**src/rtl/parity_pkg.sv**
```systemverilog
// Shared state and mode encodings for the parity word engine.
package parity_pkg;

    typedef enum logic [1:0] {
        ST_IDLE = 2'd0,
        ST_DATA = 2'd1,
        ST_PAR  = 2'd2
    } state_e;

    localparam logic MODE_GEN = 1'b0;
    localparam logic MODE_CHK = 1'b1;

endpackage

```
**src/rtl/parity_accum.sv**
```systemverilog
// Datapath for one word: bit counter, running XOR and MSB-first shift register.
// Next values are exported so the completing bit can be captured on its own edge.
module parity_accum #(
    parameter int WORD_BITS = 4,
    parameter int CNT_BITS  = $clog2(WORD_BITS + 1)
) (
    input  logic                 clk,
    input  logic                 rst,
    input  logic                 clear_i,
    input  logic                 enable_i,
    input  logic                 data_i,
    output logic [CNT_BITS-1:0]  count_o,
    output logic                 acc_o,
    output logic [WORD_BITS-1:0] shreg_o,
    output logic                 accNext_o,
    output logic [WORD_BITS-1:0] shregNext_o
);

    logic [CNT_BITS-1:0]  count_q;
    logic                 acc_q;
    logic [WORD_BITS-1:0] shreg_q;

    assign accNext_o   = acc_q ^ data_i;
    assign shregNext_o = (shreg_q << 1) | WORD_BITS'(data_i);

    // Clear beats enable so a word's final bit leaves the datapath empty for the next word.
    always_ff @(posedge clk) begin
        if (rst || clear_i) begin
            count_q <= '0;
            acc_q   <= 1'b0;
            shreg_q <= '0;
        end else if (enable_i) begin
            count_q <= count_q + 1'b1;
            acc_q   <= accNext_o;
            shreg_q <= shregNext_o;
        end
    end

    assign count_o = count_q;
    assign acc_o   = acc_q;
    assign shreg_o = shreg_q;

endmodule

```
**src/rtl/parity_word_engine.sv**
```systemverilog
// Frames a serial bit stream into words and generates or checks their parity.
// Define PARITY_ERR_COUNT_EN to add the saturating parity-error counter.
module parity_word_engine
    import parity_pkg::*;
#(
    parameter int WORD_BITS = 4,
    parameter int CNT_W     = 8
) (
    input  logic                 clk,
    input  logic                 rst,
    input  logic                 data_in,
    input  logic                 wr_en,
    input  logic                 check_mode,
    input  logic                 even_parity,
    input  logic                 abort,
    output logic                 busy,
    output logic                 valid,
    output logic [WORD_BITS-1:0] word_out,
    output logic                 parity_bit,
    output logic                 parity_err,
    output logic [CNT_W-1:0]     err_count
);

    localparam int CW = $clog2(WORD_BITS + 1);

    state_e               state_q;
    logic                 mode_q;
    logic                 even_q;
    logic                 busy_q;
    logic                 valid_q;
    logic [WORD_BITS-1:0] word_q;
    logic                 parity_q;
    logic                 err_q;

    logic [CW-1:0]        count;
    logic                 acc;
    logic [WORD_BITS-1:0] shreg;
    logic                 accNext;
    logic [WORD_BITS-1:0] shregNext;

    logic modeEff;
    logic evenEff;
    logic dataBit;
    logic lastData;
    logic parBit;
    logic parRef;
    logic parErr;
    logic accClear;

    // On the first bit of a word the live inputs stand in for the not-yet-latched mode.
    assign modeEff  = (state_q == ST_IDLE) ? check_mode  : mode_q;
    assign evenEff  = (state_q == ST_IDLE) ? even_parity : even_q;
    assign dataBit  = wr_en && !abort && (state_q != ST_PAR);
    assign lastData = dataBit && (count == CW'(WORD_BITS - 1));
    assign parBit   = wr_en && !abort && (state_q == ST_PAR);
    assign parRef   = acc ^ even_q;
    assign parErr   = parBit && (data_in != parRef);
    assign accClear = abort || parBit || (lastData && modeEff == MODE_GEN);

    parity_accum #(
        .WORD_BITS (WORD_BITS),
        .CNT_BITS  (CW)
    ) u_accum (
        .clk         (clk),
        .rst         (rst),
        .clear_i     (accClear),
        .enable_i    (dataBit),
        .data_i      (data_in),
        .count_o     (count),
        .acc_o       (acc),
        .shreg_o     (shreg),
        .accNext_o   (accNext),
        .shregNext_o (shregNext)
    );

    always_ff @(posedge clk) begin
        if (rst) begin
            state_q  <= ST_IDLE;
            mode_q   <= MODE_GEN;
            even_q   <= 1'b0;
            busy_q   <= 1'b0;
            valid_q  <= 1'b0;
            word_q   <= '0;
            parity_q <= 1'b0;
            err_q    <= 1'b0;
        end else begin
            valid_q <= 1'b0;
            if (abort) begin
                state_q <= ST_IDLE;
                busy_q  <= 1'b0;
            end else if (wr_en) begin
                case (state_q)
                    ST_IDLE, ST_DATA: begin
                        if (state_q == ST_IDLE) begin
                            mode_q <= check_mode;
                            even_q <= even_parity;
                        end
                        if (lastData && modeEff == MODE_GEN) begin
                            state_q  <= ST_IDLE;
                            busy_q   <= 1'b0;
                            valid_q  <= 1'b1;
                            word_q   <= shregNext;
                            parity_q <= accNext ^ evenEff;
                            err_q    <= 1'b0;
                        end else if (lastData) begin
                            state_q <= ST_PAR;
                            busy_q  <= 1'b1;
                        end else begin
                            state_q <= ST_DATA;
                            busy_q  <= 1'b1;
                        end
                    end
                    ST_PAR: begin
                        state_q  <= ST_IDLE;
                        busy_q   <= 1'b0;
                        valid_q  <= 1'b1;
                        word_q   <= shreg;
                        parity_q <= parRef;
                        err_q    <= parErr;
                    end
                    default: begin
                        state_q <= ST_IDLE;
                        busy_q  <= 1'b0;
                    end
                endcase
            end
        end
    end

    assign busy       = busy_q;
    assign valid      = valid_q;
    assign word_out   = word_q;
    assign parity_bit = parity_q;
    assign parity_err = err_q;

`ifdef PARITY_ERR_COUNT_EN
    logic [CNT_W-1:0] errCount_q;

    // Survives abort on purpose; only reset clears the error history.
    always_ff @(posedge clk) begin
        if (rst) begin
            errCount_q <= '0;
        end else if (parErr && errCount_q != '1) begin
            errCount_q <= errCount_q + 1'b1;
        end
    end

    assign err_count = errCount_q;
`else
    assign err_count = '0;
`endif

endmodule

```
**config.mk**
```make
export PLATFORM = asap7
export DESIGN_NAME = parity_word_engine
export DESIGN_NICKNAME = d
export VERILOG_FILES = /design/src/rtl/parity_pkg.sv /design/src/rtl/parity_accum.sv /design/src/rtl/parity_word_engine.sv
export SDC_FILE = /design/constraint.sdc
export NUM_CORES = 1
export LEC_CHECK = 0
export BUFFER_PORTS_ARGS = -buffer_cell BUFx3_ASAP7_75t_R
export CORE_UTILIZATION = 44
export CORNER = TC
export CTS_CLUSTER_SIZE = 25
export DETAILED_ROUTE_END_ITERATION = 10
export HOLD_SLACK_MARGIN = 12.0
export PLACE_DENSITY = 0.67
export SLEW_MARGIN = 30
export SYNTH_ARGS = -nofsm -noshare
export SYNTH_HDL_FRONTEND = slang
export SYNTH_SLANG_ARGS = --single-unit
```
**constraint.sdc**
```tcl
# times in ps, capacitances in fF
create_clock -name clk -period 250 [get_ports clk]
set_input_delay 25 -clock clk [delete_from_list [all_inputs] [get_ports clk]]
set_output_delay 25 -clock clk [all_outputs]
set_load 2 [all_outputs]
```
# Word level (Yosys, flattened, before mapping)
# Cells that the tools add are included.
[word_totals]
word_cells = 57
reg_bits = 20
out_inout_bits = 16
in_bits = 7
[classes]
muxes = 15
reduce_logical = 17
n_eq_ne = 6
addsub = 1
n_bitwise = 7
[ops]
columns = ["cell", "n"]
rows = [
  ["$pmux 4 s2", 1],
  ["$mux 1", 7],
  ["$logic_and 1x1->1", 6],
  ["$mux 2", 3],
  ["$pmux 1 s2", 3],
  ["$mux 4", 1],
  ["$ne 2x2->1 const B", 2],
  ["$or 4x1->4", 1],
  ["$reduce_and 4->1", 1],
  ["$reduce_or 2->1", 2],
  ["$add 3x1->3 const B", 1],
  ["$eq 3x2->1 const B", 1],
  ["$logic_or 1x1->1", 3],
  ["$not 1->1", 3],
  ["$reduce_and 3->1", 1],
  ["$reduce_or 3->1", 1],
  ["$xor 1x1->1", 3],
  ["$eq 2x1->1 const B", 1],
  ["$eq 2x2->1 const B", 1],
  ["$logic_not 2->1", 1],
  ["$reduce_bool 2->1", 1],
  ["$logic_not 1->1", 1],
  ["$ne 1x1->1", 1],
]

# Logic depth before layout (Yosys ltp)
# Gate-level depths: netlist (run 1).
[logic_depth]
depth_word = 7
ltp_mapped = 7
mapped_depth_nobuf = 5

# Cells and area by module
# A second synthesis (run 1) with hierarchy kept.
[hier_totals]
hier_cells = 141
area_unflattened_um2 = 16.709
[modules_own_cells]
columns = ["module", "instances", "cells_each", "seq_area_each_um2", "area_per_inst_um2"]
rows = [
  ["parity_word_engine", 1, 98, 3.499, 11.227],
  ["parity_accum", 1, 43, 2.333, 5.482],
]

# Worst setup path before layout (run 1)
# OpenSTA, ideal clock, no wires.
[synth_timing]
path_type = "flip-flop to flip-flop"
start = "register state_q[1]"
end = "register u_accum.shreg_q[0] (netlist: u_accum.shreg_o[0])"
path_slack_ps = 12.0
arrival_ps = 231.2
setup_ps = 6.8
path_stages_with_launch = 6
synth_period_minus_slack_ps = 238.0
path_buffers = 0
required_ps = 243.2
path_cell_list = "DFFHQNx1 INVx1 AO211x2 OR4x1 OA211x2 OA211x2"
[synth_via]
elab_chain_cells = 6
elab_cells_between_ends = 12
classes_between = "eq/ne: 2; mux: 1; bitwise: 1; reduce/logical: 8"
[synth_rtl]
columns = ["element", "line", "text"]
rows = [
  ["start: declaration", "parity_word_engine.sv:26", "state_e state_q;"],
  ["start signal: assignment", "parity_word_engine.sv:78", "state_q <= ST_IDLE;"],
  ["start signal: assignment", "parity_word_engine.sv:89", "state_q <= ST_IDLE;"],
  ["start signal: assignment", "parity_word_engine.sv:99", "state_q <= ST_IDLE;"],
  ["$ne 2x2->1 or $logic_not 2->1 (tied branches)", "parity_word_engine.sv:53, parity_word_engine.sv:51", ""],
  ["$logic_and 1x1->1 or $mux 1 (tied branches)", "--", ""],
  ["$logic_and 1x1->1 or $not 1->1 (tied branches)", "parity_word_engine.sv:54, parity_word_engine.sv:58", ""],
  ["$logic_and 1x1->1", "parity_word_engine.sv:58", "assign accClear = abort || parBit || (lastData && modeEff == MODE_GEN);"],
  ["$logic_or 1x1->1", "parity_word_engine.sv:58", ""],
  ["$logic_or 1x1->1", "parity_accum.sv:28", "if (rst || clear_i) begin"],
  ["end signal: assignment", "parity_accum.sv:35", "shreg_q <= shregNext_o;"],
  ["end: declaration", "parity_accum.sv:21", "logic [WORD_BITS-1:0] shreg_q;"],
]
# Several ways; a longest one is shown, not always the timed one.
# A chain may end at the register's enable or synchronous reset.

# Worst setup path in the final report (run 1)
[layout_timing]
start = "register state_q[0]"
end = "register u_accum.shreg_q[2] (netlist: u_accum.shreg_o[2])"
# Same word-level chain as after synthesis.

==> results of run 1 <==
## worst paths after layout
kind | depth (start not counted) | from | to
worst max-delay path | 4 | state_q[0] | u_accum.shreg_o[2]
worst min-delay path | 3 | wr_en | state_q[1]
worst max register to register | 4 | state_q[0] | u_accum.shreg_o[2]
worst min register to register | 1 | word_out[1] | word_out[1]
## sequential cells by signal, indices dropped and copies added (netlist names)
| register | flops |
|---|---|
| busy | 1 |
| parity_err | 1 |
| u_accum.acc_o | 1 |
| u_accum.shreg_o | 4 |
| mode_q | 1 |
| word_out | 4 |
| parity_bit | 1 |
| even_q | 1 |
| valid | 1 |
| u_accum.count_o | 3 |
| state_q | 2 |
## cell families after synthesis
family,count (synthesis)
buf+inv,31
flops,20
compound gates,34
other cells,1
simple gates,42
xor+xnor,5
## where the power goes
group          internal [W]  switching [W]
clock             0.0000197      0.0000304
sequential        0.0000963     0.00000217
combinational     0.0000150      0.0000136
## stage by stage
step	setup slack (ps)	total power, W	utilization	cell area, um^2	cells
after CTS	5.01	0.000178	0.550	19.8	203
after global placement	9.36	0.000130	0.531	19.1	194
after floorplan	12.0	0.000127	-	16.7	140
after detailed placement	5.05	0.000130	0.531	19.1	194
final	7.14	0.000177	0.551	19.8	203
after global routing	2.15	0.000182	0.551	19.8	203
## final cells by class
class,instances,area [um^2]
tie,8,0.350
timing repair buffer,28,2.49
multi-input combinational,81,8.63
clock buffer,4,0.335
sequential,20,5.85
tap,44,1.28
fill,200,16.1
inverter,18,0.846
## worst register-to-register path: stages (launching register included)
cell	delay (ps)
DFFHQNx2	84
AO211x2	32
OR4x1	41
OA211x2	43
OA211x2	42
## cells in the final DEF (no fill, tap or decap), drive strengths merged, types with 2 or more instances in the layout
cell type,n
AND2,8
AND3,6
AO21,3
AOI211,3
BUF,32
DFFHQN,20
INV,18
NAND2,9
NOR2,8
OA21,13
OA211,11
OR3,6
TIELO,8
XNOR2,3
XOR2,2
## layer usage
layer,global-route usage,wire (um),vias up
M7,0,0,-
M5,0.0203,9,0
M3,0.111,131,46
M4,0.0181,19,8
M1,-,-,480
M6,0,0,0
M2,0.125,115,587
## repair_timing
item | CTS | global route
setup endpoints to repair | 0 | 6
resized for setup | 0 | 1
hold buffers | 5 | 0
endpoints found under the hold margin | 10 | 0
==> results.ini, run 1 <==
[run_status]
status = complete, no violations

[logic_synthesis]
ys_seq_area_frac = 0.355
synthArstFlopShare = 0
synthSimpleGateAreaFrac = 0.232
synth_seq_cells = 20
ys_warn_count = 1
synth_most_common_cell = DFFHQNx1
yosysUniqueCellTypes = 28
synth_top_area_share = 0.355
netlist_instances = 133
syn_area_per_cell_um2 = 0.124
synth_comb_area_leader = compound AO/OA/AOI/OAI gates
synthTopCellsByCount = 20 x DFFHQNx1, 16 x INVx1, 13 x OA21x2
synth_adder_area_share = 0
synth-compound-area-share = 0.244
synthXorXnorAreaFrac = 0.0488
ys.flop_type = DFFHQNx1
yosys-top-cells-area = DFFHQNx1 35%, OA21x2 8.1%, OA211x2 7.8%
yosysTopAreaCell = DFFHQNx1
syn_area_um2 = 16.4

[clocking]
h-tree-depth = 1
cts_sinks = 20
cts_buffers = 3
cts_tree = built
clk_latency_ps = 47
clkSlewWorstSetupHoldPaths_ps = 36
cts_setup_buffers = 0
cts_root_buf = BUFx2
cts_buffer_depth = 2

[cells_and_area]
syn2layout_area_growth_pct = 20.4
nets = 167
antenna_cells = 0
drive_above_1_share = 0.472

[sta]
skew_ps = 3.49
grt_setup_unrepaired = no
tightest_slew_ps = 50.4
period_share = 0.971
relSlewSlack = 0.842
setup_violations = 0
slew_viol_final = 0
fmax_ghz = 4.12
hold_ws_ps = 14.4
final.min_clock_period_ps = 243
finalHoldViolations = 0
tns_ps = 0

[placement]
gp_congestion = 0.470
hpwl_um = 223
portBuffers = 14

[drt]
drt_drc_violations_left = 0
drt-wirelength-per-cell_um = 1.35
routed-via-count = 1121
drt_iter0_drc = 15
drtPass1Iterations = 2
wirelength_um = 275
ant_nets = 0
vias_per_cell = 5.52

[die]
dieArea_um2 = 65.8
die_x_um = 8.11
die_y_um = 8.11
io_pins = 23
start_util = 0.457
rows = 22
core_area_um2 = 35.9

[global_route]
grt_pass1_vias = 1154
grt_max_degree = 12
grt-ovfl-total = 0
grt_usage = 0.0561
grt_pass1_wl_um = 482

[setup_path]
crit_top_cell = OA211x2
ff2ff_setup_slack_ps = 7
critical_path.top_delay_family = compound AO/OA/AOI/OAI gates
start_kind = flip-flop
cp-end-kind = flip-flop
worst-setup-path-type = flip-flop to flip-flop
crit_required_ps = 297
crit_buf_inv = 0
worstPathMaxFanout = 8
arrival_ps = 290
crit_chain = AO211x2 > OR4x1 > OA211x2 > OA211x2
slowest_delay_ps = 84
critPathSlowestCell = DFFHQNx2

[flow_run]
cap_violations = 0

[power]
p_per_area_mw_per_mm2 = 8950
cellLeakagePower_nw = 19.0
vdd_drop_max_mv = 2.75

[min_path]
hold_path.class = primary input to flip-flop

Power figures use the tool's default switching activity.
==> run 2: changes to the inputs <==
- CTS_CLUSTER_DIAMETER: default -> 20
- MAX_ROUTING_LAYER: default -> M5
- clock period: 250 -> 260 ps (I/O delays scaled with it)
==> run 2 against run 1 <==
  * Register-to-register slack better by 2 ps
  * Maximum frequency decreased by 3.0%
  * Cell count is 2.0% lower
  * Sequential cell count unchanged
  * Count of clock-buffer cells in the layout is 1 lower
  * Clock power down 24%
==> results.ini, run 2 (same netlist as run 1, synthesis figures left out) <==
[power]
power_w = 0.000160  ; -9.7%
vdd_drop_max_mv = 2.44  ; -11%
p_per_area_mw_per_mm2 = 8290  ; -7.4%
cellLeakagePower_nw = 18.0  ; -5.2%

[die]
core_area_um2 = 35.9  ; unchanged
io_pins = 23  ; unchanged
die_x_um = 8.11  ; unchanged
dieArea_um2 = 65.8  ; unchanged
start_util = 0.457  ; unchanged
die_y_um = 8.11  ; unchanged
rows = 22  ; unchanged

[global_route]
use_m4 = 0.0237  ; +0.00562
grt_use_m2 = 0.115  ; -0.0108
grt_use_m3 = 0.109  ; -0.00145
grt-ovfl-total = 0  ; unchanged
grt_max_degree = 11  ; -1
grt_pass1_wl_um = 459  ; -4.8%
grt.busiest_layer = M2
grt_usage = 0.0688  ; +0.0128
grt_pass1_vias = 1044  ; -9.5%

[sta]
hold_ws_ps = 14.7  ; +0.335 ps
relSlewSlack = 0.774  ; -0.0680
tightest_slew_ps = 72.2  ; +21.8 ps
final.min_clock_period_ps = 250  ; +7.60 ps
period_share = 0.963  ; -0.00813
fmax_ghz = 3.99  ; -3.0%
tns_ps = 0  ; unchanged
slew_viol_final = 0  ; unchanged
skew_ps = 4.04  ; +0.547 ps
setup_violations = 0  ; unchanged
grt_setup_unrepaired = no
finalHoldViolations = 0  ; unchanged

[setup_path]
crit_chain = INVx1 > AO211x2 > OR4x1 > OA211x2 > OA211x2
cp-end-kind = flip-flop
worstPathMaxFanout = 8  ; unchanged
arrival_ps = 294  ; +4 ps
reg2reg_depth = 5  ; +1
crit_start = state_q[1]
crit_top_cell = OA211x2
worst-setup-path-type = flip-flop to flip-flop
timing.critical_path.to = u_accum.shreg_o[1]
slowest_delay_ps = 70  ; -14 ps
ff2ff_setup_slack_ps = 10  ; +2 ps
crit_required_ps = 304  ; +7 ps
start_kind = flip-flop
critPathSlowestCell = DFFHQNx1
r2r-start = state_q[1]
rr_endpoint = u_accum.shreg_o[1]

[clocking]
cts_sinks = 20  ; unchanged
clkSlewWorstSetupHoldPaths_ps = 33  ; -3 ps
cts_setup_buffers = 0  ; unchanged
cts_tree = built
h-tree-depth = 1  ; unchanged
clk_latency_ps = 46  ; about the same
cts_buffers = 3  ; unchanged
cts_root_buf = BUFx2
cts_buffer_depth = 2  ; unchanged

[drt]
ant_nets = 0  ; unchanged
vias_per_cell = 5.83  ; +5.7%
wirelength_um = 271  ; -1.5%
drt-wirelength-per-cell_um = 1.36  ; +0.53%
drt_drc_violations_left = 0  ; unchanged
drtPass1Iterations = 2  ; unchanged
drt_iter0_drc = 10  ; -5
routed-via-count = 1161  ; +3.6%

[cells_and_area]
drive_above_1_share = 0.452  ; -0.0201
syn2layout_area_growth_pct = 17.4
num-fill-cells = 200  ; unchanged
final_common_cell = BUFx3
fin_cells = 199  ; -2.0%
final_cell_mix = 21 x BUFx3, 20 x DFFHQNx1, 16 x INVx1, 13 x OA21x2, 11 x OA211x2
antenna_cells = 0  ; unchanged
nets = 164  ; -1.8%

[placement]
portBuffers = 14  ; unchanged
gp_congestion = 0.505  ; +7.6%
hpwl_um = 219  ; -1.6%
dp_cells = 192  ; -1.0%

[flow_run]
cap_violations = 0  ; unchanged

[run_status]
status = complete, no violations

[min_path]
hold_path.class = primary input to flip-flop

-- run 2: cell types whose count changed in the layout (fill, tap and decap cells not counted), sizes merged --
cell | before | now
BUF | 32 | 28
-- run 2: stage by stage --
stage	instance area, um^2	worst slack (ps)	utilization
floorplan	16.7	22.0	-
global placement	18.8	15.9	0.523
detailed placement	18.8	11.6	0.523
CTS	19.3	10.8	0.537
global route	19.3	4.24	0.537
finish	19.3	9.55	0.537
-- run 2: worst max-delay path: cells and delay by family, from the launching register on --
family	cells	cell delay, ps
DFF	1	70
buffers and inverters	1	22
and+or+nand+nor	1	42
AOI/OAI and AO/OA	3	113
-- run 2: routing by layer --
| layer | part of all wire | vias up | routed length, um |
|---|---|---|---|
| M1 | - | 473 | - |
| M3 | 0.48 | 60 | 129 |
| M4 | 0.089 | 10 | 24 |
| M7 | 0 | - | 0 |
| M6 | 0 | 0 | 0 |
| M5 | 0.022 | 0 | 6 |
| M2 | 0.41 | 618 | 111 |
-- run 2: report_power, final --
part	internal, W	total, W	leakage [nW]	switching (W)
Combinational	0.0000140	0.0000271	13.4	0.0000131
Sequential	0.0000926	0.0000948	4.41	0.00000213
Clock	0.0000121	0.0000381	0.205	0.0000260
-- run 2: cell type report --
class / instances / area [um^2] / share of cell area
well taps: 44 / 1.28 / 0.0665
tie cells: 8 / 0.350 / 0.0181
flip-flops and latches: 20 / 5.83 / 0.302
inverters: 18 / 0.846 / 0.0438
clock buffers: 3 / 0.219 / 0.0113
repair buffers: 25 / 2.13 / 0.110
multi-input cells: 81 / 8.63 / 0.447
-- run 2: timing repair --
item | CTS | global route
gates resized for setup | 0 | 0
endpoints found under the hold margin | 7 | 0
hold buffers | 4 | 0
-- run 2: how the worst min path moves through the flow --
stage / depth (start not counted) / slack (ps) / start / end
after floorplan: 2 / 44 / data_in / u_accum.acc_o
after global placement: 2 / 46 / rst / word_out[1]
after detailed placement: 2 / 46 / rst / word_out[1]
after CTS: 3 / 13 / data_in / u_accum.acc_o
after global routing: 3 / 14 / data_in / u_accum.acc_o
final: 3 / 15 / data_in / u_accum.acc_o
==> run 3: changes to the inputs <==
- CELL_PAD_IN_SITES_DETAIL_PLACEMENT: default -> 1
- CELL_PAD_IN_SITES_GLOBAL_PLACEMENT: default -> 2
- CORE_UTILIZATION: 44 -> 35
- PLACE_DENSITY: 0.67 -> default
- PLACE_DENSITY_LB_ADDON: default -> 0.1
==> run 3 against run 2 <==
  * Via count fell by 4.7%
  * Worst setup slack got worse by 2.2 ps
  * Cell area rose by 2.0%
  * Clock power rose by 20%
  * Sequential cell count did not move
  * First-iteration DRC count rose by 20%
  * Cell count rose by 4.0%
  * Global-route usage barely moved
  * Largest power group unchanged
==> results.ini, run 3 (same netlist as run 1, synthesis figures left out) <==
[die]
start_util = 0.358  ; -0.0996
die_x_um = 8.85  ; +9.1%
die_y_um = 8.85  ; +9.1%
dieArea_um2 = 78.3  ; +19%
rows = 25  ; +14%
core_area_um2 = 45.9  ; +28%
io_pins = 23  ; unchanged

[drt]
drt_drc_violations_left = 0  ; unchanged
drtPass1Iterations = 2  ; unchanged
wirelength_um = 318  ; +17%
ant_nets = 0  ; unchanged
drt-wirelength-per-cell_um = 1.54  ; +13%
routed-via-count = 1106  ; -4.7%
drt_iter0_drc = 12  ; +2
vias_per_cell = 5.34  ; -8.4%

[sta]
relSlewSlack = 0.817  ; +0.0424
fmax_ghz = 3.96  ; -0.87%
period_share = 0.972  ; +0.00849
tns_ps = 0  ; unchanged
grt_setup_unrepaired = no
setup_violations = 0  ; unchanged
finalHoldViolations = 0  ; unchanged
skew_ps = 3.68  ; -0.356 ps
tightest_slew_ps = 58.6  ; -13.6 ps
hold_ws_ps = 14.1  ; -0.601 ps
slew_viol_final = 0  ; unchanged
final.min_clock_period_ps = 253  ; +2.21 ps

[global_route]
grt_usage = 0.0693  ; +0.000471
grt_pass1_vias = 1167  ; +12%
grt.busiest_layer = M2
use_m4 = 0.0149  ; -0.00881
grt_pass1_wl_um = 520  ; +13%
grt-ovfl-total = 0  ; unchanged
grt_use_m2 = 0.114  ; -0.000437
grt_max_degree = 13  ; +2
grt_use_m3 = 0.109  ; +0.000314

[min_path]
hold_path.class = primary input to flip-flop
hold_start = wr_en

[placement]
dpl_cell_area_um2 = 18.9  ; +0.47%
gp_congestion = 0.491  ; -2.8%
portBuffers = 14  ; unchanged
dp_cells = 197  ; +2.6%
hpwl_um = 262  ; +19%

[setup_path]
crit_top_cell = OA211x2
cp-end-kind = flip-flop
crit_start = state_q[1]
worstPathMaxFanout = 8  ; unchanged
crit_buf_inv = 1  ; unchanged
arrival_ps = 302  ; +8 ps
slowest_delay_ps = 72  ; +3 ps
crit_chain = INVx1 > AO211x2 > OR4x1 > OA211x2 > OA211x2
critPathSlowestCell = DFFHQNx1
crit_required_ps = 309  ; +6 ps
r2r-start = state_q[1]
worst-setup-path-type = flip-flop to flip-flop
critical_path.top_delay_family = compound AO/OA/AOI/OAI gates
start_kind = flip-flop

[cells_and_area]
finalCoreUtilization = 0.428  ; -0.109
syn2layout_area_growth_pct = 19.7
final_common_cell = BUFx3
drive_above_1_share = 0.465  ; +0.0134
fin_cells = 207  ; +4.0%
final_cell_mix = 21 x BUFx3, 20 x DFFHQNx1, 16 x INVx1, 13 x OA21x2, 11 x OA211x2
finish.instance_area_um2 = 19.7  ; +2.0%
antenna_cells = 0  ; unchanged
nets = 165  ; +0.61%

[power]
cellLeakagePower_nw = 18.3  ; +1.4%
vdd_drop_max_mv = 1.71  ; -30%
p_per_area_mw_per_mm2 = 8520  ; +2.7%

[clocking]
cts_buffer_depth = 2  ; unchanged
cts_root_buf = BUFx2
cts_sinks = 20  ; unchanged
cts_buffers = 3  ; unchanged
h-tree-depth = 1  ; unchanged
clkSlewWorstSetupHoldPaths_ps = 39  ; +6 ps
clk_latency_ps = 48  ; +2 ps
cts_tree = built

[run_status]
status = complete, no violations

[flow_run]
cap_violations = 0  ; unchanged

run 3: changes by cell type in the layout (fill, tap and decap cells not counted):
| cell | before | now |
|---|---|---|
| BUFx2 | 7 | 8 |
| NOR2x1 | 8 | 7 |
| INVx3 | 2 | 3 |
| NOR2x2 | 0 | 1 |
run 3: cell type report:
| type | count | area (um^2) |
|---|---|---|
| fill | 334 | 26.3 |
| multi-input combinational | 81 | 8.69 |
| sequential | 20 | 5.83 |
| timing repair buffer | 26 | 2.20 |
| tap | 50 | 1.46 |
| inverter | 18 | 0.846 |
| tie | 8 | 0.350 |
| clock buffer | 3 | 0.219 |
| clock inverter | 1 | 0.0729 |
run 3: through the flow:
| step | setup slack, ps | power [W] |
|---|---|---|
| floorplan | 22.0 | 0.000122 |
| global placement | 12.5 | 0.000125 |
| detailed placement | 6.23 | 0.000125 |
| CTS | 3.80 | 0.000168 |
| global route | 1.81 | 0.000172 |
| finish | 7.34 | 0.000168 |
run 3: final timing paths:
path,endpoint,slack [ps],cells after the start
max,u_accum.shreg_o[1],7,5
min,state_q[1],14,3
max reg2reg,u_accum.shreg_o[1],7,5
min reg2reg,word_out[2],57,1
run 3: layer usage:
metal | wire (um) | share of wire
M4 | 11 | 0.035
M7 | 0 | 0
M6 | 0 | 0
M3 | 154 | 0.48
M2 | 137 | 0.43
M5 | 14 | 0.044
run 3: repair_timing:
item,in CTS,in global routing
hold endpoints to repair,9,0
setup buffers,0,1
endpoints found under the setup margin,0,8
hold buffers,5,0
gates resized for setup,0,1
run 3: worst min-delay path, cell delays in order:
cell and delay [ps]:
BUFx3 21, NOR2x1 14, OA21x2 23
run 3: where the power goes:
part | switching (W) | total (W) | internal (W) | leakage (nW)
combinational | 0.0000134 | 0.0000276 | 0.0000141 | 13.6
clock | 0.0000319 | 0.0000456 | 0.0000136 | 0.281
sequential | 0.00000198 | 0.0000945 | 0.0000925 | 4.41
